Note: the PDK is modified. The flow below ran on ASAP7 with modified .lib files, in which the cells' delays, pin capacitances and power were randomly rescaled. The results are therefore not those of the original ASAP7. The other PDK files (.lef, .gds, wire RC) are unchanged.

--- src/rtl/baud_gen_frac.sv ---
`default_nettype none
// ============================================================================
//  Module   : baud_gen_frac
//  Purpose  : Fractional-N baud-rate generator. Produces an oversample tick
//             whose period alternates between act_int and act_int+1 clk
//             cycles so that the average period is act_int + act_frac/2^FRAC_W.
//             Baud-period pulses (centre and end) and a baud square wave are
//             derived from an oversample counter.
//  Ports    : clk       - clock, rising edge
//             rst       - asynchronous active-high reset
//             en        - generator enable
//             load      - one-cycle strobe latching div_int/div_frac
//             div_int   - integer oversample period, clk cycles
//             div_frac  - fractional period, units of 2^-FRAC_W cycles
//             sync      - phase restart
//             tick_os   - pulse at OVERSAMPLE x baud
//             mid_tick  - pulse at the centre of each baud period
//             bclk_tick - pulse at the end of each baud period
//             bclk      - baud-rate square wave (low first half, high second)
//             cfg_err   - sticky flag, set by a rejected divisor load
//  Revision : 1.0 - initial release
// ============================================================================
module baud_gen_frac #(
  parameter int OVERSAMPLE = 16,
  parameter int DIV_W      = 16,
  parameter int FRAC_W     = 8,
  parameter int DEF_INT    = 27,
  parameter int DEF_FRAC   = 32
) (
  input  logic              clk,
  input  logic              rst,
  input  logic              en,
  input  logic              load,
  input  logic [DIV_W-1:0]  div_int,
  input  logic [FRAC_W-1:0] div_frac,
  input  logic              sync,
  output logic              tick_os,
  output logic              mid_tick,
  output logic              bclk_tick,
  output logic              bclk,
  output logic              cfg_err
);

  localparam int              OS_W    = $clog2(OVERSAMPLE);
  localparam logic [OS_W-1:0] OS_LAST = OS_W'(OVERSAMPLE - 1);
  localparam logic [OS_W-1:0] OS_MID  = OS_W'(OVERSAMPLE / 2 - 1);
  localparam logic [OS_W-1:0] OS_HALF = OS_W'(OVERSAMPLE / 2);

  logic [DIV_W-1:0]  act_int;
  logic [FRAC_W-1:0] act_frac;
  logic [DIV_W:0]    cnt;
  logic [FRAC_W-1:0] frac_acc;
  logic              ext;
  logic [OS_W-1:0]   os_cnt;

  logic              load_ok;
  logic [DIV_W:0]    cnt_target;
  logic              tick;
  logic [FRAC_W:0]   frac_sum;

  // Divisors below 2 would give a zero-length or single-cycle period that the
  // counter compare cannot represent, so they are refused.
  assign load_ok    = load && (div_int >= DIV_W'(2));

  // The extra cycle owed by the last accumulator carry stretches this period.
  assign cnt_target = {1'b0, act_int} + (DIV_W+1)'(ext) - (DIV_W+1)'(1);

  assign tick       = en && !load && !sync && (cnt == cnt_target);
  assign frac_sum   = {1'b0, frac_acc} + {1'b0, act_frac};

  always_ff @(posedge clk or posedge rst) begin
    if (rst) begin
      act_int  <= DIV_W'(DEF_INT);
      act_frac <= FRAC_W'(DEF_FRAC);
      cnt      <= '0;
      frac_acc <= '0;
      ext      <= 1'b0;
      os_cnt   <= '0;
      cfg_err  <= 1'b0;
    end else if (load) begin
      if (load_ok) begin
        act_int  <= div_int;
        act_frac <= div_frac;
        cnt      <= '0;
        frac_acc <= '0;
        ext      <= 1'b0;
        os_cnt   <= '0;
        cfg_err  <= 1'b0;
      end else begin
        // Rejected divisor: everything, counters included, holds this cycle.
        cfg_err  <= 1'b1;
      end
    end else if (sync || !en) begin
      cnt      <= '0;
      frac_acc <= '0;
      ext      <= 1'b0;
      os_cnt   <= '0;
    end else if (tick) begin
      cnt      <= '0;
      frac_acc <= frac_sum[FRAC_W-1:0];
      ext      <= frac_sum[FRAC_W];
      // OVERSAMPLE is a power of two, so natural wrap gives the modulo.
      os_cnt   <= os_cnt + OS_W'(1);
    end else begin
      cnt      <= cnt + (DIV_W+1)'(1);
    end
  end

  assign tick_os   = tick;
  assign mid_tick  = tick && (os_cnt == OS_MID);
  assign bclk_tick = tick && (os_cnt == OS_LAST);
  assign bclk      = en && (os_cnt >= OS_HALF);

endmodule
`default_nettype wire

--- config.mk ---
export PLATFORM = asap7
export DESIGN_NAME = baud_gen_frac
export DESIGN_NICKNAME = d
export VERILOG_FILES = /design/src/rtl/baud_gen_frac.sv
export SDC_FILE = /design/constraint.sdc
export NUM_CORES = 1
export LEC_CHECK = 0
export BUFFER_PORTS_ARGS = -buffer_cell BUFx4_ASAP7_75t_R
export CORE_MARGIN = 1.2
export CORE_UTILIZATION = 35
export CORNER = WC
export CTS_CLUSTER_DIAMETER = 5
export CTS_CLUSTER_SIZE = 8
export DETAILED_ROUTE_END_ITERATION = 8
export GPL_ROUTABILITY_DRIVEN = 1
export HOLD_SLACK_MARGIN = 15.0
export MAX_ROUTING_LAYER = M5
export SKIP_LAST_GASP = 1
export SLEW_MARGIN = 15
export SYNTH_ARGS = -nofsm -noshare
export SYNTH_HDL_FRONTEND = slang
export SYNTH_SLANG_ARGS = --single-unit
export WC_NLDM_LIB_FILES = /design/modified/asap7sc7p5t_AO_RVT_SS_nldm_211120.lib /design/modified/asap7sc7p5t_INVBUF_RVT_SS_nldm_220122.lib /design/modified/asap7sc7p5t_OA_RVT_SS_nldm_211120.lib /design/modified/asap7sc7p5t_SIMPLE_RVT_SS_nldm_211120.lib /design/modified/asap7sc7p5t_SEQ_RVT_SS_nldm_220123.lib
--- constraint.sdc ---
# times in ps, capacitances in fF
create_clock -name clk -period 640 [get_ports clk]
set_clock_uncertainty 15 [all_clocks]
set_input_delay 0 -clock clk [delete_from_list [all_inputs] [get_ports clk]]
set_output_delay 0 -clock clk [all_outputs]
set_load 10 [all_outputs]
--- asap7_excerpts/config.mk ---
# From asap7/config.mk (excerpt)
# A value set with ?= is a default, which the design's own settings replace.
export DONT_USE_CELLS          = *x1p*_ASAP7* *xp*_ASAP7*
export DONT_USE_CELLS          += SDF* ICG*
export MIN_ROUTING_LAYER       ?= M2
export MIN_CLK_ROUTING_LAYER   ?= M4
export MAX_ROUTING_LAYER       ?= M7
--- asap7_excerpts/tech.lef ---
# From asap7/lef/asap7_tech_1x_201209.lef (excerpt)
LAYER M1
  TYPE ROUTING ;
  DIRECTION VERTICAL ;
  PITCH 0.036 ;
  WIDTH 0.018 ;
END M1
LAYER M2
  TYPE ROUTING ;
  DIRECTION HORIZONTAL ;
  WIDTH 0.018 ;
  PITCH 0.045 0.036 ;
END M2
LAYER M3
  TYPE ROUTING ;
  DIRECTION VERTICAL ;
  PITCH 0.036 ;
  WIDTH 0.018 ;
END M3
LAYER M4
  TYPE ROUTING ;
  DIRECTION HORIZONTAL ;
  PITCH 0.048 ;
  WIDTH 0.024 ;
END M4
LAYER M5
  TYPE ROUTING ;
  DIRECTION VERTICAL ;
  PITCH 0.048 ;
  WIDTH 0.024 ;
END M5
LAYER M6
  TYPE ROUTING ;
  DIRECTION HORIZONTAL ;
  PITCH 0.064 ;
  WIDTH 0.032 ;
END M6
LAYER M7
  TYPE ROUTING ;
  DIRECTION VERTICAL ;
  PITCH 0.064 ;
  WIDTH 0.032 ;
  TYPE ROUTING ;
  DIRECTION VERTICAL ;
END M7
# From asap7/lef/asap7sc7p5t_28_R_1x_220121a.lef (excerpt)
SITE asap7sc7p5t
  CLASS CORE ;
  SIZE 0.054 BY 0.270 ;
END asap7sc7p5t
--- asap7_excerpts/setRC.tcl ---
# From asap7/setRC.tcl (excerpt)
# kohm/um and fF/um, for estimates until the routed wires are extracted.
set_layer_rc -layer M2 -resistance 4.62311E-02 -capacitance 1.84542E-01
set_layer_rc -layer M3 -resistance 3.63251E-02 -capacitance 1.53955E-01
set_layer_rc -layer M4 -resistance 2.03083E-02 -capacitance 1.89434E-01
set_layer_rc -layer M5 -resistance 1.93005E-02 -capacitance 1.71593E-01
set_layer_rc -layer M6 -resistance 1.18619E-02 -capacitance 1.76146E-01
set_layer_rc -layer M7 -resistance 1.25311E-02 -capacitance 1.47030E-01
set_wire_rc -signal -resistance 3.23151E-02 -capacitance 1.73323E-01
set_wire_rc -clock -resistance 5.13971E-02 -capacitance 1.44549E-01
--- asap7_excerpts/modified/cells.lib ---
/* Modified .lib (not the original ASAP7 values) */
/* Excerpt of the modified library that the flow read. Cells: for some kinds of gate, the type with
   the most instances after synthesis of the first run. It also covers part of the worst setup path
   after synthesis of the first run. Some of that path's arcs have their delay table, with only the
   index points near the path's slews and loads. Of an arc's conditions, only those that set its
   delay on the path are kept. The other tables are samples, cut to their first index points. All
   files have the units and conditions of the first. Other cells, attributes and tables are omitted.
   */
/* /design/modified/asap7sc7p5t_AO_RVT_SS_nldm_211120.lib (modified) */
library (asap7sc7p5t_AO_RVT_SS_nldm_211120) {
  delay_model : table_lookup;
  capacitive_load_unit (1,ff);
  leakage_power_unit : "1pW";
  time_unit : "1ps";
  voltage_unit : "1V";
  input_threshold_pct_fall : 50;
  input_threshold_pct_rise : 50;
  nom_voltage : 0.63;
  output_threshold_pct_fall : 50;
  output_threshold_pct_rise : 50;
  slew_lower_threshold_pct_fall : 10;
  slew_lower_threshold_pct_rise : 10;
  slew_upper_threshold_pct_fall : 90;
  slew_upper_threshold_pct_rise : 90;
  lu_table_template (delay_template_7x7_x1) {
    variable_1 : input_net_transition;
    variable_2 : total_output_net_capacitance;
  }
  cell (AO32x1_ASAP7_75t_R) {
    area : 0.11664;
    leakage_power () {
      value : 721.197;
    }
    pin (Y) {
      direction : output;
      function : "(A1 * A2 * A3) + (B1 * B2)";
      timing () {
        related_pin : "A1";
        timing_sense : positive_unate;
        timing_type : combinational;
        cell_rise (delay_template_7x7_x1) {
          index_1 ("5, 10");
          index_2 ("0.72, 1.44, 2.88");
          values ( \
            "35.3425, 41.7659, 52.9936", \
            "36.8292, 43.2692, 54.4587" \
          );
        }
      }
    }
    pin (A1) {
      direction : input;
      capacitance : 0.616411;
    }
    pin (A2) {
      direction : input;
      capacitance : 0.505367;
    }
    pin (A3) {
      direction : input;
      capacitance : 0.569123;
    }
    pin (B1) {
      direction : input;
      capacitance : 0.548317;
    }
    pin (B2) {
      direction : input;
      capacitance : 0.492484;
    }
  }
}
/* /design/modified/asap7sc7p5t_INVBUF_RVT_SS_nldm_220122.lib (modified) */
library (asap7sc7p5t_INVBUF_RVT_SS_nldm_211120) {
  lu_table_template (delay_template_7x7_x1) {
    variable_1 : input_net_transition;
    variable_2 : total_output_net_capacitance;
  }
  cell (BUFx2_ASAP7_75t_R) {
    area : 0.0729;
    leakage_power () {
      value : 924.091;
    }
    pin (Y) {
      direction : output;
      function : "A";
      timing () {
        related_pin : "A";
        timing_sense : positive_unate;
        timing_type : combinational;
        cell_rise (delay_template_7x7_x1) {
          index_1 ("5, 10, 20");
          index_2 ("1.44, 2.88");
          values ( \
            "24.6512, 30.0018", \
            "26.5672, 31.9419", \
            "30.196, 35.5221" \
          );
        }
      }
    }
    pin (A) {
      direction : input;
      capacitance : 0.562215;
    }
  }
  cell (INVx1_ASAP7_75t_R) {
    area : 0.04374;
    leakage_power () {
      value : 558.655;
    }
    pin (Y) {
      direction : output;
      function : "!A";
      timing () {
        related_pin : "A";
        timing_sense : negative_unate;
        timing_type : combinational;
        cell_rise (delay_template_7x7_x1) {
          index_1 ("5, 10, 20");
          index_2 ("0.72, 1.44");
          values ( \
            "7.2533, 10.675", \
            "8.54502, 11.9903", \
            "11.1033, 14.621" \
          );
        }
      }
    }
    pin (A) {
      direction : input;
      capacitance : 0.584554;
    }
  }
}
/* /design/modified/asap7sc7p5t_OA_RVT_SS_nldm_211120.lib (modified) */
library (asap7sc7p5t_OA_RVT_SS_nldm_211120) {
  lu_table_template (delay_template_7x7_x1) {
    variable_1 : input_net_transition;
    variable_2 : total_output_net_capacitance;
  }
  cell (OA21x2_ASAP7_75t_R) {
    area : 0.10206;
    leakage_power () {
      value : 1322.71;
    }
    pin (Y) {
      direction : output;
      function : "(A1 * B) + (A2 * B)";
      timing () {
        related_pin : "A1";
        timing_sense : positive_unate;
        timing_type : combinational;
        cell_rise (delay_template_7x7_x1) {
          index_1 ("5, 10");
          index_2 ("1.44, 2.88");
          values ( \
            "25.0638, 29.8796", \
            "26.3346, 31.157" \
          );
        }
      }
    }
    pin (A1) {
      direction : input;
      capacitance : 0.461705;
    }
    pin (A2) {
      direction : input;
      capacitance : 0.488632;
    }
    pin (B) {
      direction : input;
      capacitance : 0.478447;
    }
  }
}
/* /design/modified/asap7sc7p5t_SIMPLE_RVT_SS_nldm_211120.lib (modified) */
library (asap7sc7p5t_SIMPLE_RVT_SS_nldm_211120) {
  lu_table_template (delay_template_7x7_x1) {
    variable_1 : input_net_transition;
    variable_2 : total_output_net_capacitance;
  }
  power_lut_template (power_template_7x7_x1) {
    variable_1 : input_transition_time;
    variable_2 : total_output_net_capacitance;
  }
  cell (AND3x1_ASAP7_75t_R) {
    area : 0.08748;
    leakage_power () {
      value : 1115.77;
    }
    pin (Y) {
      direction : output;
      function : "(A * B * C)";
    }
    pin (A) {
      direction : input;
      capacitance : 0.521235;
    }
    pin (B) {
      direction : input;
      capacitance : 0.485576;
    }
    pin (C) {
      direction : input;
      capacitance : 0.484826;
    }
  }
  cell (AND3x4_ASAP7_75t_R) {
    area : 0.20412;
    pin (Y) {
      direction : output;
      function : "(A * B * C)";
      timing () {
        related_pin : "A";
        timing_sense : positive_unate;
        timing_type : combinational;
        cell_rise (delay_template_7x7_x1) {
          index_1 ("40, 80");
          index_2 ("2.88, 5.76");
          values ( \
            "55.4381, 63.2239", \
            "67.2915, 75.1011" \
          );
        }
      }
    }
    pin (A) {
      direction : input;
      capacitance : 0.883168;
    }
    pin (B) {
      direction : input;
      capacitance : 0.843258;
    }
    pin (C) {
      direction : input;
      capacitance : 0.873526;
    }
  }
  cell (MAJx2_ASAP7_75t_R) {
    area : 0.13122;
    leakage_power () {
      value : 1210.79;
    }
    pin (Y) {
      direction : output;
      function : "(A * B) + (A * C) + (B * C)";
      timing () {
        related_pin : "A";
        timing_sense : positive_unate;
        timing_type : combinational;
        cell_rise (delay_template_7x7_x1) {
          index_1 ("5, 10");
          index_2 ("1.44, 2.88");
          values ( \
            "25.6851, 30.4556", \
            "26.9207, 31.6779" \
          );
        }
      }
    }
    pin (A) {
      direction : input;
      capacitance : 0.544762;
    }
    pin (B) {
      direction : input;
      capacitance : 1.02531;
    }
    pin (C) {
      direction : input;
      capacitance : 0.864969;
    }
  }
  cell (NAND2x1_ASAP7_75t_R) {
    area : 0.08748;
    leakage_power () {
      value : 642.537;
    }
    pin (Y) {
      direction : output;
      function : "(!A) + (!B)";
      timing () {
        related_pin : "A";
        timing_sense : negative_unate;
        timing_type : combinational;
        cell_rise (delay_template_7x7_x1) {
          index_1 ("5, 10");
          index_2 ("0.72, 1.44, 2.88");
          values ( \
            "9.96349, 13.1228, 19.3082", \
            "11.0579, 14.2443, 20.4554" \
          );
        }
      }
      internal_power () {
        related_pin : "B";
        rise_power (power_template_7x7_x1) {
          index_1 ("5, 10");
          index_2 ("0.72, 1.44, 2.88");
          values ( \
            "0.103739, 0.106984, 0.109344", \
            "0.0994783, 0.103541, 0.106355" \
          );
        }
      }
    }
    pin (A) {
      direction : input;
      capacitance : 1.25786;
    }
    pin (B) {
      direction : input;
      capacitance : 1.25724;
    }
  }
  cell (NOR2x1_ASAP7_75t_R) {
    area : 0.08748;
    leakage_power () {
      value : 635.689;
    }
    pin (Y) {
      direction : output;
      function : "(!A * !B)";
    }
    pin (A) {
      direction : input;
      capacitance : 1.20346;
    }
    pin (B) {
      direction : input;
      capacitance : 1.22324;
    }
  }
  cell (NOR3x1_ASAP7_75t_R) {
    area : 0.16038;
    pin (Y) {
      direction : output;
      function : "(!A * !B * !C)";
      timing () {
        related_pin : "C";
        timing_sense : negative_unate;
        timing_type : combinational;
        cell_rise (delay_template_7x7_x1) {
          index_1 ("20, 40");
          index_2 ("1.44, 2.88");
          values ( \
            "30.0557, 40.5333", \
            "34.6102, 45.3603" \
          );
        }
      }
    }
    pin (A) {
      direction : input;
      capacitance : 1.58291;
    }
    pin (B) {
      direction : input;
      capacitance : 1.5344;
    }
    pin (C) {
      direction : input;
      capacitance : 1.47665;
    }
  }
  cell (OR3x1_ASAP7_75t_R) {
    area : 0.08748;
    leakage_power () {
      value : 1105.6;
    }
    pin (Y) {
      direction : output;
      function : "(A) + (B) + (C)";
    }
    pin (A) {
      direction : input;
      capacitance : 0.752375;
    }
    pin (B) {
      direction : input;
      capacitance : 0.699937;
    }
    pin (C) {
      direction : input;
      capacitance : 0.700651;
    }
  }
  cell (OR5x2_ASAP7_75t_R) {
    area : 0.13122;
    pin (Y) {
      direction : output;
      function : "(A) + (B) + (C) + (D) + (E)";
      timing () {
        related_pin : "D";
        timing_sense : positive_unate;
        timing_type : combinational;
        cell_fall (delay_template_7x7_x1) {
          index_1 ("5, 10, 20");
          index_2 ("1.44, 2.88, 5.76");
          values ( \
            "62.3922, 68.3183, 77.534", \
            "63.2779, 69.2138, 78.3918", \
            "64.7419, 70.6745, 79.881" \
          );
        }
      }
    }
    pin (A) {
      direction : input;
      capacitance : 0.660858;
    }
    pin (B) {
      direction : input;
      capacitance : 0.59194;
    }
    pin (C) {
      direction : input;
      capacitance : 0.589677;
    }
    pin (D) {
      direction : input;
      capacitance : 0.592888;
    }
    pin (E) {
      direction : input;
      capacitance : 0.644614;
    }
  }
  cell (TIEHIx1_ASAP7_75t_R) {
    area : 0.04374;
    leakage_power () {
      value : 0.654542;
    }
    pin (H) {
      direction : output;
      function : "1";
    }
  }
  cell (XNOR2x2_ASAP7_75t_R) {
    area : 0.16038;
    leakage_power () {
      value : 3148.76;
    }
    pin (Y) {
      direction : output;
      function : "(A * B) + (!A * !B)";
      timing () {
        related_pin : "B";
        timing_sense : negative_unate;
        timing_type : combinational;
        when : "!A";
        cell_fall (delay_template_7x7_x1) {
          index_1 ("10, 20, 40");
          index_2 ("1.44, 2.88");
          values ( \
            "49.2266, 54.4433", \
            "52.0349, 57.241", \
            "57.0698, 62.2845" \
          );
        }
      }
      internal_power () {
        related_pin : "B";
        when : "!A";
        rise_power (power_template_7x7_x1) {
          index_1 ("5, 10, 20");
          index_2 ("1.44, 2.88, 5.76");
          values ( \
            "0.250498, 0.254072, 0.257531", \
            "0.248206, 0.251704, 0.255177", \
            "0.245944, 0.249464, 0.252954" \
          );
        }
      }
    }
    pin (A) {
      direction : input;
      capacitance : 0.811972;
    }
    pin (B) {
      direction : input;
      capacitance : 0.772912;
    }
  }
}
/* /design/modified/asap7sc7p5t_SEQ_RVT_SS_nldm_220123.lib (modified) */
library (asap7sc7p5t_SEQ_RVT_SS_nldm_220123) {
  lu_table_template (delay_template_7x7) {
    variable_1 : input_net_transition;
    variable_2 : total_output_net_capacitance;
  }
  power_lut_template (passive_power_template_7x1) {
    variable_1 : input_transition_time;
  }
  cell (DFFASRHQNx1_ASAP7_75t_R) {
    area : 0.37908;
    leakage_power () {
      value : 2042.24;
    }
    pin (QN) {
      direction : output;
      function : "IQN";
      timing () {
        related_pin : "CLK";
        timing_sense : non_unate;
        timing_type : rising_edge;
        cell_rise (delay_template_7x7) {
          index_1 ("5, 10, 20");
          index_2 ("1.44, 2.88, 5.76, 11.52");
          values ( \
            "77.694, 90.2327, 110.985, 147.063", \
            "79.4207, 91.9558, 112.708, 148.788", \
            "82.886, 95.4227, 116.175, 152.251" \
          );
        }
      }
    }
    pin (CLK) {
      direction : input;
      capacitance : 0.512099;
      internal_power () {
        when : "(!D * !RESETN * !SETN * !QN)";
        rise_power (passive_power_template_7x1) {
          index_1 ("5, 10, 20");
          values ( \
            "0.18255, 0.181199, 0.179057" \
          );
        }
      }
    }
    pin (D) {
      direction : input;
      capacitance : 0.622817;
    }
    pin (RESETN) {
      direction : input;
      capacitance : 0.830749;
    }
    pin (SETN) {
      direction : input;
      capacitance : 1.21116;
    }
    ff (IQN,IQNN) {
      clear : "!SETN";
      clocked_on : "CLK";
      next_state : "!D";
      preset : "!RESETN";
    }
  }
}
The following results are with the modified .lib, not the original.
## Cells and area after synthesis of the first run, for the excerpt's cell types

Instances and area:

| cell type | number | area of all instances (um^2) |
|---|---|---|
| DFFASRHQNx1 | 55 | 20.849 |
| NAND2x1 | 38 | 3.324 |
| INVx1 | 35 | 1.531 |
| XNOR2x2 | 29 | 4.651 |
| OA21x2 | 28 | 2.858 |
| AND3x1 | 28 | 2.449 |
| OR3x1 | 23 | 2.012 |
| NOR2x1 | 15 | 1.312 |
| AO32x1 | 9 | 1.050 |
| BUFx2 | 9 | 0.656 |
| MAJx2 | 2 | 0.262 |
| OR5x2 | 2 | 0.262 |
| AND3x4 | 1 | 0.204 |
| NOR3x1 | 1 | 0.160 |
| TIEHIx1 | 1 | 0.044 |
| types not in the excerpt (28) | 95 | 11.737 |
| all cells | 371 | 53.363 |

## Slew, load and delay along the worst setup path after synthesis of the first run

No wires, ideal clock.

- Path type: reg2out
- Clock arrival at the launching flip-flop: 0.0 ps

Arcs:

| cell type | timing arc | edge in and out | input transition (ps) | fanout | load capacitance (fF) | arc delay (ps) | output arrival (ps) |
|---|---|---|---|---|---|---|---|
| DFFASRHQNx1 | CLK -> QN | rise -> rise | 0.0 | 7 | 5.02 | 103.9 | 103.9 |
| AND5x2 | B -> Y | rise -> rise | 84.5 | 7 | 5.52 | 99.5 | 203.4 |
| AND3x4 | A -> Y | rise -> rise | 64.4 | 5 | 4.04 | 65.8 | 269.2 |
| AND3x1 | C -> Y | rise -> rise | 32.5 | 1 | 0.77 | 47.5 | 316.7 |
| XNOR2x2 | B -> Y | rise -> fall | 26.3 | 2 | 1.19 | 52.7 | 369.4 |
| OR5x2 | D -> Y | fall -> fall | 16.4 | 1 | 1.48 | 64.4 | 433.7 |
| NOR3x1 | C -> Y | fall -> rise | 23.9 | 3 | 1.87 | 34.1 | 467.9 |
| AND2x4 | B -> Y | rise -> rise | 45.4 | 4 | 11.46 | 64.4 | 532.2 |
| AND3x1 | B -> Y | rise -> rise | 56.6 | 1 | 10.00 | 127.3 | 659.5 |

- Arrival time: 659.5 ps
- Data required time: 625.0 ps
- Slack: -34.5 ps

The following results are with the modified .lib, not the original.
==> results of run 1 <==
per-layer routing:
layer / share of wire (%) / wire length, µm / vias up
M6: 0 / 0 / 0
M4: 6.3 / 73 / 23
M2: 41 / 478 / 2316
M5: 2.2 / 26 / 0
M7: 0 / 0 / -
M3: 50 / 580 / 148
M1: - / - / 1651
synthesized netlist by cell type, types with 3 or more instances:
cell / number / area (µm²)
AOI211x1_ASAP7_75t_R: 3 / 0.5249
DFFASRHQNx1_ASAP7_75t_R: 55 / 20.85
AO21x1_ASAP7_75t_R: 5 / 0.4374
XNOR2x2_ASAP7_75t_R: 29 / 4.651
AO22x1_ASAP7_75t_R: 3 / 0.3937
AOI21x1_ASAP7_75t_R: 6 / 0.6998
AND4x2_ASAP7_75t_R: 3 / 0.3499
OA21x2_ASAP7_75t_R: 28 / 2.858
NOR2x1_ASAP7_75t_R: 15 / 1.312
OR2x2_ASAP7_75t_R: 9 / 0.7873
OAI21x1_ASAP7_75t_R: 4 / 0.4666
AND3x1_ASAP7_75t_R: 28 / 2.449
AO32x1_ASAP7_75t_R: 9 / 1.050
BUFx2_ASAP7_75t_R: 9 / 0.6561
OR3x1_ASAP7_75t_R: 23 / 2.012
AND2x2_ASAP7_75t_R: 19 / 1.662
AO31x2_ASAP7_75t_R: 3 / 0.6998
INVx1_ASAP7_75t_R: 35 / 1.531
OA211x2_ASAP7_75t_R: 4 / 0.4666
BUFx6f_ASAP7_75t_R: 3 / 0.4374
NAND2x1_ASAP7_75t_R: 38 / 3.324
XOR2x2_ASAP7_75t_R: 6 / 0.9623
OR4x1_ASAP7_75t_R: 8 / 0.8165
cells by family after synthesis:
family | count (synthesis) | share of synthesized area, %
AO/OA/AOI/OAI | 72 | 16.58
XOR/XNOR | 35 | 10.52
other | 1 | 0.08197
buffers and inverters | 50 | 5.956
adder cells (fa/ha/maj) | 2 | 0.4918
AND/OR/NAND/NOR | 156 | 27.30
flip-flops | 55 | 39.07
power by group:
| group | leakage, µW | switching, µW | internal [µW] |
|---|---|---|---|
| sequential | 0.0611 | 5.50 | 51.5 |
| clock | 0.00450 | 26.5 | 9.05 |
| combinational | 0.402 | 26.5 | 22.9 |
| total | 0.468 | 58.5 | 83.4 |
cell type report:
class	count	area [µm²]
timing repair buffer	172	13.94
inverter	35	1.545
fill	780	77.42
sequential	55	20.85
tap	90	2.624
multi-input combinational	265	29.57
tie	55	2.406
clock buffer	6	0.5832
worst max path at each step:
stage | slack, ps | end | from | depth (start not counted)
2_1_floorplan | -3 | bclk_tick | act_int[0]$_DFFE_PP1P_ | 8
3_3_place_gp | 40 | mid_tick | act_int[3]$_DFFE_PP1P_ | 9
3_5_place_dp | 37 | frac_acc[6]$_DFFE_PP0P_ | act_int[3]$_DFFE_PP1P_ | 9
4_1_cts | -36 | mid_tick | act_int[0]$_DFFE_PP1P_ | 9
5_1_grt | -51 | bclk_tick | act_int[3]$_DFFE_PP1P_ | 9
6_report | -32 | bclk_tick | act_int[3]$_DFFE_PP1P_ | 9
worst register-to-register path: stages (launching register included):
cell	delay, ps
DFFASRHQNx1_ASAP7_75t_R	93
AND5x2_ASAP7_75t_R	88
AND4x2_ASAP7_75t_R	84
XNOR2x2_ASAP7_75t_R	60
OR3x1_ASAP7_75t_R	32
OR5x1_ASAP7_75t_R	54
OA21x2_ASAP7_75t_R	37
NOR2x1_ASAP7_75t_R	61
AO32x1_ASAP7_75t_R	61
what timing repair did:
action / in CTS / in global routing
pin swaps: 4 / 2
setup buffers: 6 / 0
endpoints found under the hold margin: 52 / 0
resized for setup: 11 / 1
hold buffers: 108 / 0
endpoints found under the setup margin: 3 / 3
metrics by stage:
stage	total power [µW]	utilization (%)
2_1_floorplan	91.31	-
5_1_grt	148.8	48.02
6_report	142.4	48.02
3_5_place_dp	99.85	41.63
4_1_cts	143.4	47.95
3_3_place_gp	99.68	41.63
sequential cells by signal (all words and copies together), names as in the netlist:
signal    count
cnt          17
cfg_err       1
frac_acc      8
ext           1
os_cnt        4
act_frac      8
act_int      16
==> results.ini, run 1 <==
[outcome]
run_status = finished, violations left
violations = setup timing

[logic_synthesis]
count_of_state_elements_after_synthesis = 55
netlist-cell-type-count = 43
synth_async_sr_flop_share_pct = 100.0
ys_seq_area_share_pct = 39.07
ys.warnings.count = 1
synth_cells = 371
synth_area_per_cell_um2 = 0.1438
synthesis.area_um2 = 53.36
synthFlopType = DFFASRHQNx1_ASAP7_75t_R

[floorplanning]
fp.dieW_um = 14.75
dieArea_um2 = 217.5
fp.dieH_um = 14.75
floorplan.core_area_um2 = 148.9
start_util_pct = 35.83
core.rowCount = 45
boundary_pin_count = 34

[grt]
groute.layer.m3.usage_pct = 13.89
grt_pass1_wl_um = 1914
grt_remaining_overflow = 0
m2_usage_pct = 16.06
grt_pass1_vias = 4070
grt.total_usage_pct = 8.930
highest_utilization_routing_layer_at_the_global_route_stage = M2
groute.layer.m4.usage_pct = 1.624
grt_max_degree = 37

[cts]
clk_path_buf_depth = 2
clockRootBuffer = BUFx4_ASAP7_75t_R
clock_tree_from_tritoncts = done
clk_pin_slew_worst_paths_ps = 47
numClockSinks = 55
clock_latency_ps = 91
numCtsBuffers = 5
clock_tree.htree_level_count = 2

[route]
detail_route.first_pass.iterations = 4
drt-wirelength-per-cell_um = 1.709
vias_per_cell = 6.103
drt-initial-drc-count = 104
drc = 0
route.vias.total = 4138
route.final.wire_length_um = 1159
detail-route-antenna-nets = 0

[worst_setup_path]
timing.setup.critical_path_class = flip-flop to primary output
crit_fanout = 4
timing.critical_path.to_type = primary output
worst_r2r_path_depth = 8
reg2reg_slack_ps = 27
cpPeakStageDelay_ps = 93
cell_with_the_largest_stage_delay_on_the_worst_path = DFFASRHQNx1_ASAP7_75t_R
timing.rr.end = frac_acc[3]$_DFFE_PP0P_
setup.worst_path.start_class = flip-flop
path_delay_family = simple AND/OR/NAND/NOR gates
required_ps = 625
cp.arrival_ps = 657
reg_to_reg_critical_path_startpoint = act_int[3]$_DFFE_PP1P_
critical_path_buf_inv_count = 1
worstPathCellList = AND5x2 > AND3x4 > AND3x1 > XNOR2x2 > OR5x2 > NOR3x2 > AND2x4 > AND3x2 > BUFx6f

[timing]
slew_headroom_pct = 48.41
setup_viol = 3
final_worst_path_period_need_ps = 671.6
period_share_pct = 104.9
timing_max_transition_violations_final = 0
rsz0062_at_grt = yes
fin_tns_setup_ps = -83.03
worstMarginPinSlew_ps = 165.1
worst_slack_ps = -31.57
fmaxAchievable_mhz = 1489
hold-worst-slack_ps = 22.56
finalHoldViolCount = 0

[run]
drv.max_cap_violation_count = 0

[cells_and_area]
most_frequent_standard_cell_in_the_layout_excluding_fill_and_tap_cells = BUFx2_ASAP7_75t_R
mostFrequentLayoutCells = BUFx2_ASAP7_75t_R, DFFASRHQNx1_ASAP7_75t_R, TIEHIx1_ASAP7_75t_R, NAND2x1_ASAP7_75t_R, BUFx4_ASAP7_75t_R
nNetsFinal = 618
non_filler_instance_count_after_layout = 678
final_cell_area_um2 = 71.51
drive_gt1_share_pct = 50.68
areaGrowthSynthToFinish_pct = 34.02
n_antenna_cell = 0

[power_and_ir_drop]
pwr_density_cell_nw_per_um2 = 1991
power.ir.vdd_worst_v = 0.0008343
p_leak_uw = 0.4676

[placed_design]
post_placement_setup_slack_ps = 36.52
placement_stage_cell_area_um2 = 62.01
place.gp.congestion = 0.6103
placed_cells = 558
port-buffer-count = 33
total_half_perimeter_wirelength_after_legalization_and_detailed_placement_um = 820.9

[hold_path]
worstHoldEndpoint = cfg_err$_DFFE_PP0P_
min_delay_path_depth = 6
hp-class = input pin to flip-flop
startpoint_of_the_lowest_slack_hold_path = load

Power figures use the tool's default switching activity.
==> run 2, diff against run 1 <==
--- a/config.mk
+++ b/config.mk
@@ -16,4 +16,5 @@
 export HOLD_SLACK_MARGIN = 15.0
 export MAX_ROUTING_LAYER = M5
+export SKIP_CTS_REPAIR_TIMING = 1
 export SKIP_LAST_GASP = 1
 export SLEW_MARGIN = 15
==> constraint.sdc (replaced) <==
# times in ps, capacitances in fF
create_clock -name clk -period 640 [get_ports clk]
set_clock_uncertainty 15 [all_clocks]
set_input_delay 96 -clock clk [delete_from_list [all_inputs] [get_ports clk]]
set_output_delay 96 -clock clk [all_outputs]
set_load 10 [all_outputs]
The following results are with the modified .lib, not the original.
==> results.ini, run 2 (same netlist as run 1, synthesis figures left out) <==
[cts]
clock_latency_ps = 91  ; about the same
numClockSinks = 55  ; unchanged
clock_tree_from_tritoncts = done
clockRootBuffer = BUFx4_ASAP7_75t_R
numCtsBuffers = 5  ; unchanged
clk_path_buf_depth = 2  ; unchanged
clock_tree.htree_level_count = 2  ; unchanged
clk_pin_slew_worst_paths_ps = 50  ; +3 ps

[worst_setup_path]
crit_fanout = 4  ; unchanged
reg_to_reg_critical_path_startpoint = act_int[3]$_DFFE_PP1P_
cell_with_the_largest_stage_delay_on_the_worst_path = DFFASRHQNx1_ASAP7_75t_R
timing.critical_path.to_type = primary output
cpPeakStageDelay_ps = 95  ; about the same
worstPathCellList = AND5x2 > AND3x4 > AND3x1 > XNOR2x2 > OR5x2 > NOR3x2 > AND2x6 > AND3x4 > BUFx12f
worst_path_most_repeated_cell = AND3x4_ASAP7_75t_R
cp.arrival_ps = 654  ; -2 ps
setup.worst_path.start_class = flip-flop
required_ps = 529  ; -96 ps
timing.setup.critical_path_class = flip-flop to primary output
worstSetupStartpoint = act_int[0]$_DFFE_PP1P_

[grt]
groute.layer.m3.usage_pct = 11.97  ; -1.9 points
grt_max_degree = 39  ; +5.4%
groute.layer.m4.usage_pct = 1.181  ; -0.44 points
highest_utilization_routing_layer_at_the_global_route_stage = M2
grt.total_usage_pct = 8.120  ; -0.81 points
m2_usage_pct = 15.50  ; -0.57 points
grt_remaining_overflow = 0  ; unchanged
grt_pass1_wl_um = 1740  ; -9.1%
grt_pass1_vias = 3565  ; -12%

[placed_design]
placement_stage_cell_area_um2 = 63.85  ; +3.0%
total_half_perimeter_wirelength_after_legalization_and_detailed_placement_um = 829.6  ; +1.1%
post_placement_setup_slack_ps = -44.12  ; -80.64 ps
place.gp.congestion = 0.5946  ; -2.6%
placed_cells = 578  ; +3.6%
port-buffer-count = 33  ; unchanged

[timing]
timing_max_transition_violations_final = 0  ; unchanged
worst_slack_ps = -125.5  ; -93.88 ps
rsz0062_at_grt = yes
setup_viol = 3  ; unchanged
hold-worst-slack_ps = 22.83  ; +0.2713 ps
worstMarginPinSlew_ps = 217.5  ; +52.40 ps
fmaxAchievable_mhz = 1306  ; -12%
final_worst_path_period_need_ps = 765.5  ; +93.88 ps
slew_headroom_pct = 32.03  ; -16 points
finalHoldViolCount = 0  ; unchanged
period_share_pct = 119.6  ; +15 points

[cells_and_area]
area_used_by_multi_input_combinational_logic_um2 = 29.76  ; +0.64%
areaGrowthSynthToFinish_pct = 23.39
nNetsFinal = 528  ; -15%
flip_flop_count_of_the_largest_register_after_layout = 17  ; unchanged
n_antenna_cell = 0  ; unchanged
drive_gt1_share_pct = 42.00  ; -8.7 points
mostFrequentLayoutCells = DFFASRHQNx1_ASAP7_75t_R, TIEHIx1_ASAP7_75t_R, BUFx2_ASAP7_75t_R, NAND2x1_ASAP7_75t_R, BUFx4_ASAP7_75t_R
fillers = 783  ; +0.38%
seqCellArea_um2 = 20.85  ; unchanged
reg.largest.list = cnt x17, act_int x16
biggest_register = cnt
final_cell_area_um2 = 65.84  ; -7.9%
non_filler_instance_count_after_layout = 590  ; -13%

[outcome]
violations = setup timing
run_status = finished, violations left

[route]
drc = 0  ; unchanged
route.vias.total = 3791  ; -8.4%
detail-route-antenna-nets = 0  ; unchanged
drt-wirelength-per-cell_um = 1.822  ; +6.6%
route.final.wire_length_um = 1075  ; -7.2%
vias_per_cell = 6.425  ; +5.3%
detail_route.first_pass.iterations = 3  ; -1
drt-initial-drc-count = 94  ; -9.6%

[floorplanning]
core.rowCount = 45  ; unchanged
fp.dieW_um = 14.75  ; unchanged
fp.dieH_um = 14.75  ; unchanged
floorplan.core_area_um2 = 148.9  ; unchanged
boundary_pin_count = 34  ; unchanged
start_util_pct = 35.83  ; unchanged
dieArea_um2 = 217.5  ; unchanged

[hold_path]
startpoint_of_the_lowest_slack_hold_path = div_frac[5]
hp-class = input pin to flip-flop

[run]
drv.max_cap_violation_count = 0  ; unchanged

[power_and_ir_drop]
p_leak_uw = 0.4449  ; -4.9%
pwr_density_cell_nw_per_um2 = 2142  ; +7.6%
power.ir.vdd_worst_v = 0.0007743  ; -7.2%

run 2: changes by cell type in the layout (fill, tap and decap cells not counted), moves of 3 or more:
cell	delta
BUFx3_ASAP7_75t_R	+4
BUFx2_ASAP7_75t_R	-98
BUFx6f_ASAP7_75t_R	+3
BUFx4f_ASAP7_75t_R	+3
run 2: cell type report:
type / count / share of cell area (%)
Clock buffer: 8 / 1.240
Tie cell: 55 / 3.654
Inverter: 35 / 2.347
Sequential cell: 55 / 31.67
Multi-Input combinational cell: 265 / 45.19
Tap cell: 90 / 3.986
Timing Repair Buffer: 82 / 11.91
run 2: critical path: cells and delay by family (launching register included):
family / cells / cell delay, ps
flops: 1 / 95
xor+xnor: 1 / 54
buf+inv: 1 / 31
simple gates: 7 / 380
run 2: per-layer routing:
metal / vias up / wire length (µm)
M7: - / 0
M6: 0 / 0
M5: 0 / 27
M4: 22 / 53
M3: 126 / 506
M2: 2170 / 487
M1: 1473 / -
run 2: final timing paths:
| check | slack (ps) | cells after the start | endpoint |
|---|---|---|---|
| setup / recovery | -125 | 9 | bclk_tick |
| hold / removal | 23 | 2 | act_frac[5]$_DFFE_PP1P_ |
| setup reg to reg | 6 | 11 | os_cnt[3]$_DFFE_PP0P_ |
| hold reg to reg | 78 | 1 | frac_acc[6]$_DFFE_PP0P_ |
| max in group asynchronous | 405 | 3 | cnt[7]$_DFFE_PP0P_ |
| min in group asynchronous | 45 | 2 | act_int[13]$_DFFE_PP0P_ |
run 2: metrics by stage:
stage | util (%) | power (µW) | setup TNS, ps
after floorplan | - | 91.31 | -136.1
after global placement | 42.87 | 101.1 | -96.48
after detailed placement | 42.87 | 101.6 | -121.7
after CTS | 43.42 | 141.2 | -467.1
after global routing | 44.21 | 146.8 | -452.6
final | 44.21 | 141.1 | -365.4
run 2: power breakdown:
group          internal, µW  leakage, µW  switching [µW]  total (µW)
registers              51.5       0.0611            5.29        56.8
logic                  19.2        0.377            24.5        44.1
clock network          12.2      0.00635            27.9        40.2
==> run 3, diff against run 2 <==
CORE_ASPECT_RATIO = 0.8   (was not set)
SKIP_CTS_REPAIR_TIMING = not set   (was 1)
clock period = 801 ps   (was 640 ps; I/O delays follow)
The following results are with the modified .lib, not the original.
==> results.ini, run 3 (same netlist as run 1, synthesis figures left out) <==
[timing]
rsz0062_at_grt = yes
setup_viol = 1  ; -2
worstMarginPinSlew_ps = 184.2  ; -33.34 ps
finalHoldViolCount = 0  ; unchanged
fin_tns_setup_ps = -0.7270  ; +364.6 ps
worst_slack_ps = -0.7270  ; +124.7 ps
fmaxAchievable_mhz = 1247
period_share_pct = 100.1
timing_max_transition_violations_final = 0  ; unchanged
slew_headroom_pct = 42.45  ; +10 points
final_worst_path_period_need_ps = 801.7

[cells_and_area]
areaGrowthSynthToFinish_pct = 17.51
biggest_register = cnt
non_filler_instance_count_after_layout = 553  ; -6.3%
fillers = 726  ; -7.3%
nNetsFinal = 501  ; -5.1%
area_used_by_multi_input_combinational_logic_um2 = 29.42  ; -1.1%
final_cell_area_um2 = 62.71  ; -4.8%
seqCellArea_um2 = 20.85  ; unchanged
drive_gt1_share_pct = 38.27  ; -3.7 points
mostFrequentLayoutCells = DFFASRHQNx1_ASAP7_75t_R, TIEHIx1_ASAP7_75t_R, NAND2x1_ASAP7_75t_R, BUFx4_ASAP7_75t_R, INVx1_ASAP7_75t_R
reg.largest.list = cnt x17, act_int x16
utilization_pct = 42.33  ; -1.9 points
flip_flop_count_of_the_largest_register_after_layout = 17  ; unchanged
n_antenna_cell = 0  ; unchanged

[worst_setup_path]
worst_r2r_path_depth = 8  ; -3
required_ps = 666  ; +137 ps
reg_to_reg_critical_path_startpoint = act_int[2]$_DFFE_PP0P_
setup.worst_path.start_class = flip-flop
timing.setup.critical_path_class = flip-flop to primary output
cp.arrival_ps = 667  ; +12 ps
timing.critical_path.to_type = primary output
reg2reg_slack_ps = 131  ; +125 ps
timing.rr.end = frac_acc[3]$_DFFE_PP0P_
crit_fanout = 4  ; unchanged

[grt]
grt_pass1_vias = 3415  ; -4.2%
grt_max_degree = 37  ; -5.1%
grt.total_usage_pct = 7.815  ; -0.31 points
grt_pass1_wl_um = 1691  ; -2.8%
grt_remaining_overflow = 0  ; unchanged

[route]
detail-route-antenna-nets = 0  ; unchanged
route.final.wire_length_um = 1045  ; -2.8%
wirelength_m2_um = 493  ; +1.2%
detail_route.first_pass.iterations = 3  ; unchanged
wl_m3_um = 446  ; -12%
vias_per_cell = 6.758  ; +5.2%
wl_m4_um = 77  ; +45%
drt-wirelength-per-cell_um = 1.890  ; +3.7%
drt-initial-drc-count = 93  ; -1.1%
drc = 0  ; unchanged
route.vias.total = 3737  ; -1.4%

[hold_path]
worstHoldEndpoint = act_frac[0]$_DFFE_PP0P_
min_delay_path_depth = 2  ; unchanged
hp-class = input pin to flip-flop
startpoint_of_the_lowest_slack_hold_path = div_frac[0]

[floorplanning]
start_util_pct = 36.02  ; +0.19 points
fp.dieH_um = 13.44  ; -8.8%
core.rowCount = 40  ; -11%
boundary_pin_count = 34  ; unchanged
dieArea_um2 = 217.9  ; +0.18%
fp.dieW_um = 16.21  ; +9.9%
floorplan.core_area_um2 = 148.1  ; -0.54%

[cts]
numCtsBuffers = 5  ; unchanged
numClockSinks = 55  ; unchanged
clockRootBuffer = BUFx4_ASAP7_75t_R
clock_latency_ps = 94  ; +3 ps
clock_tree.htree_level_count = 2  ; unchanged
clock_tree_from_tritoncts = done
clk_path_buf_depth = 2  ; unchanged
clk_pin_slew_worst_paths_ps = 52  ; +2 ps

[power_and_ir_drop]
finalPower_uw = 110.4  ; -22%
pwr_density_cell_nw_per_um2 = 1760  ; -18%
p_leak_uw = 0.4106  ; -7.7%
power.ir.vdd_worst_v = 0.0007425  ; -4.1%

[placed_design]
placement_stage_cell_area_um2 = 61.06  ; -4.4%
place.gp.congestion = 0.6006  ; +1.0%
port-buffer-count = 33  ; unchanged
placed_cells = 539  ; -6.7%
total_half_perimeter_wirelength_after_legalization_and_detailed_placement_um = 794.4  ; -4.2%

[outcome]
run_status = finished, violations left
violations = setup timing

[run]
drv.max_cap_violation_count = 0  ; unchanged

run 3: cell count changes in the layout (fill, tap and decap cells not counted), moves of 2 or more:
cell	before	now
BUFx5_ASAP7_75t_R	0	2
BUFx4f_ASAP7_75t_R	3	1
BUFx6f_ASAP7_75t_R	7	2
BUFx2_ASAP7_75t_R	39	20
BUFx3_ASAP7_75t_R	4	0
run 3: stage by stage:
step,hold slack [ps],setup WS [ps]
2_1_floorplan,73.64,6.369
3_3_place_gp,76.57,62.23
3_5_place_dp,77.61,55.30
4_1_cts,40.52,-7.144
5_1_grt,36.67,-24.17
6_report,43.57,-0.7270
run 3: timing repair:
| action | in CTS | in global routing |
|---|---|---|
| setup buffers | 4 | 2 |
| gates resized for setup | 8 | 1 |
| pin swaps | 5 | 4 |
| setup endpoints to repair | 3 | 2 |
| hold buffers | 0 | 0 |
run 3: layout make-up:
| type | instances | share of cell area (%) |
|---|---|---|
| Tap cell | 80 | 3.720 |
| Clock buffer | 7 | 1.116 |
| Inverter | 35 | 2.465 |
| Multi-Input combinational cell | 265 | 46.92 |
| Sequential cell | 55 | 33.25 |
| Timing Repair Buffer | 55 | 8.510 |
| Clock inverter | 1 | 0.1860 |
| Tie cell | 55 | 3.836 |
run 3: worst max-delay path by stage:
stage	start	to	slack [ps]	cells past startpoint
finish	act_int[2]$_DFFE_PP0P_	mid_tick	-0.7	9
global route	act_int[2]$_DFFE_PP0P_	mid_tick	-24	9
CTS	ext$_DFFE_PP0P_	mid_tick	-7	9
detailed placement	act_int[2]$_DFFE_PP0P_	bclk_tick	55	9
global placement	act_int[3]$_DFFE_PP1P_	bclk_tick	62	9
floorplan	act_int[0]$_DFFE_PP1P_	bclk_tick	6	8
run 3: critical path, stage by stage, from the launching register on:
cell and delay, ps:
DFFASRHQNx1_ASAP7_75t_R 94, AND5x2_ASAP7_75t_R 88, AND3x4_ASAP7_75t_R 56, AND3x1_ASAP7_75t_R 47, XNOR2x2_ASAP7_75t_R 54, OR5x2_ASAP7_75t_R 60
NOR3x1_ASAP7_75t_R 33, AND2x4_ASAP7_75t_R 46, AND3x1_ASAP7_75t_R 51, BUFx6f_ASAP7_75t_R 40
run 3: power breakdown:
part / switching (µW) / internal (µW)
sequential: 4.83 / 41.1
clock: 23.4 / 8.98
combinational: 18.0 / 13.6
run 3: metal layers:
layer	global-route usage (%)	vias to the layer above	part of all wire (%)
M1	-	1420	-
M2	15.77	2114	47
M3	10.29	178	43
M4	1.580	25	7.4
M5	1.917	0	2.7
M6	-	0	0
M7	-	-	0
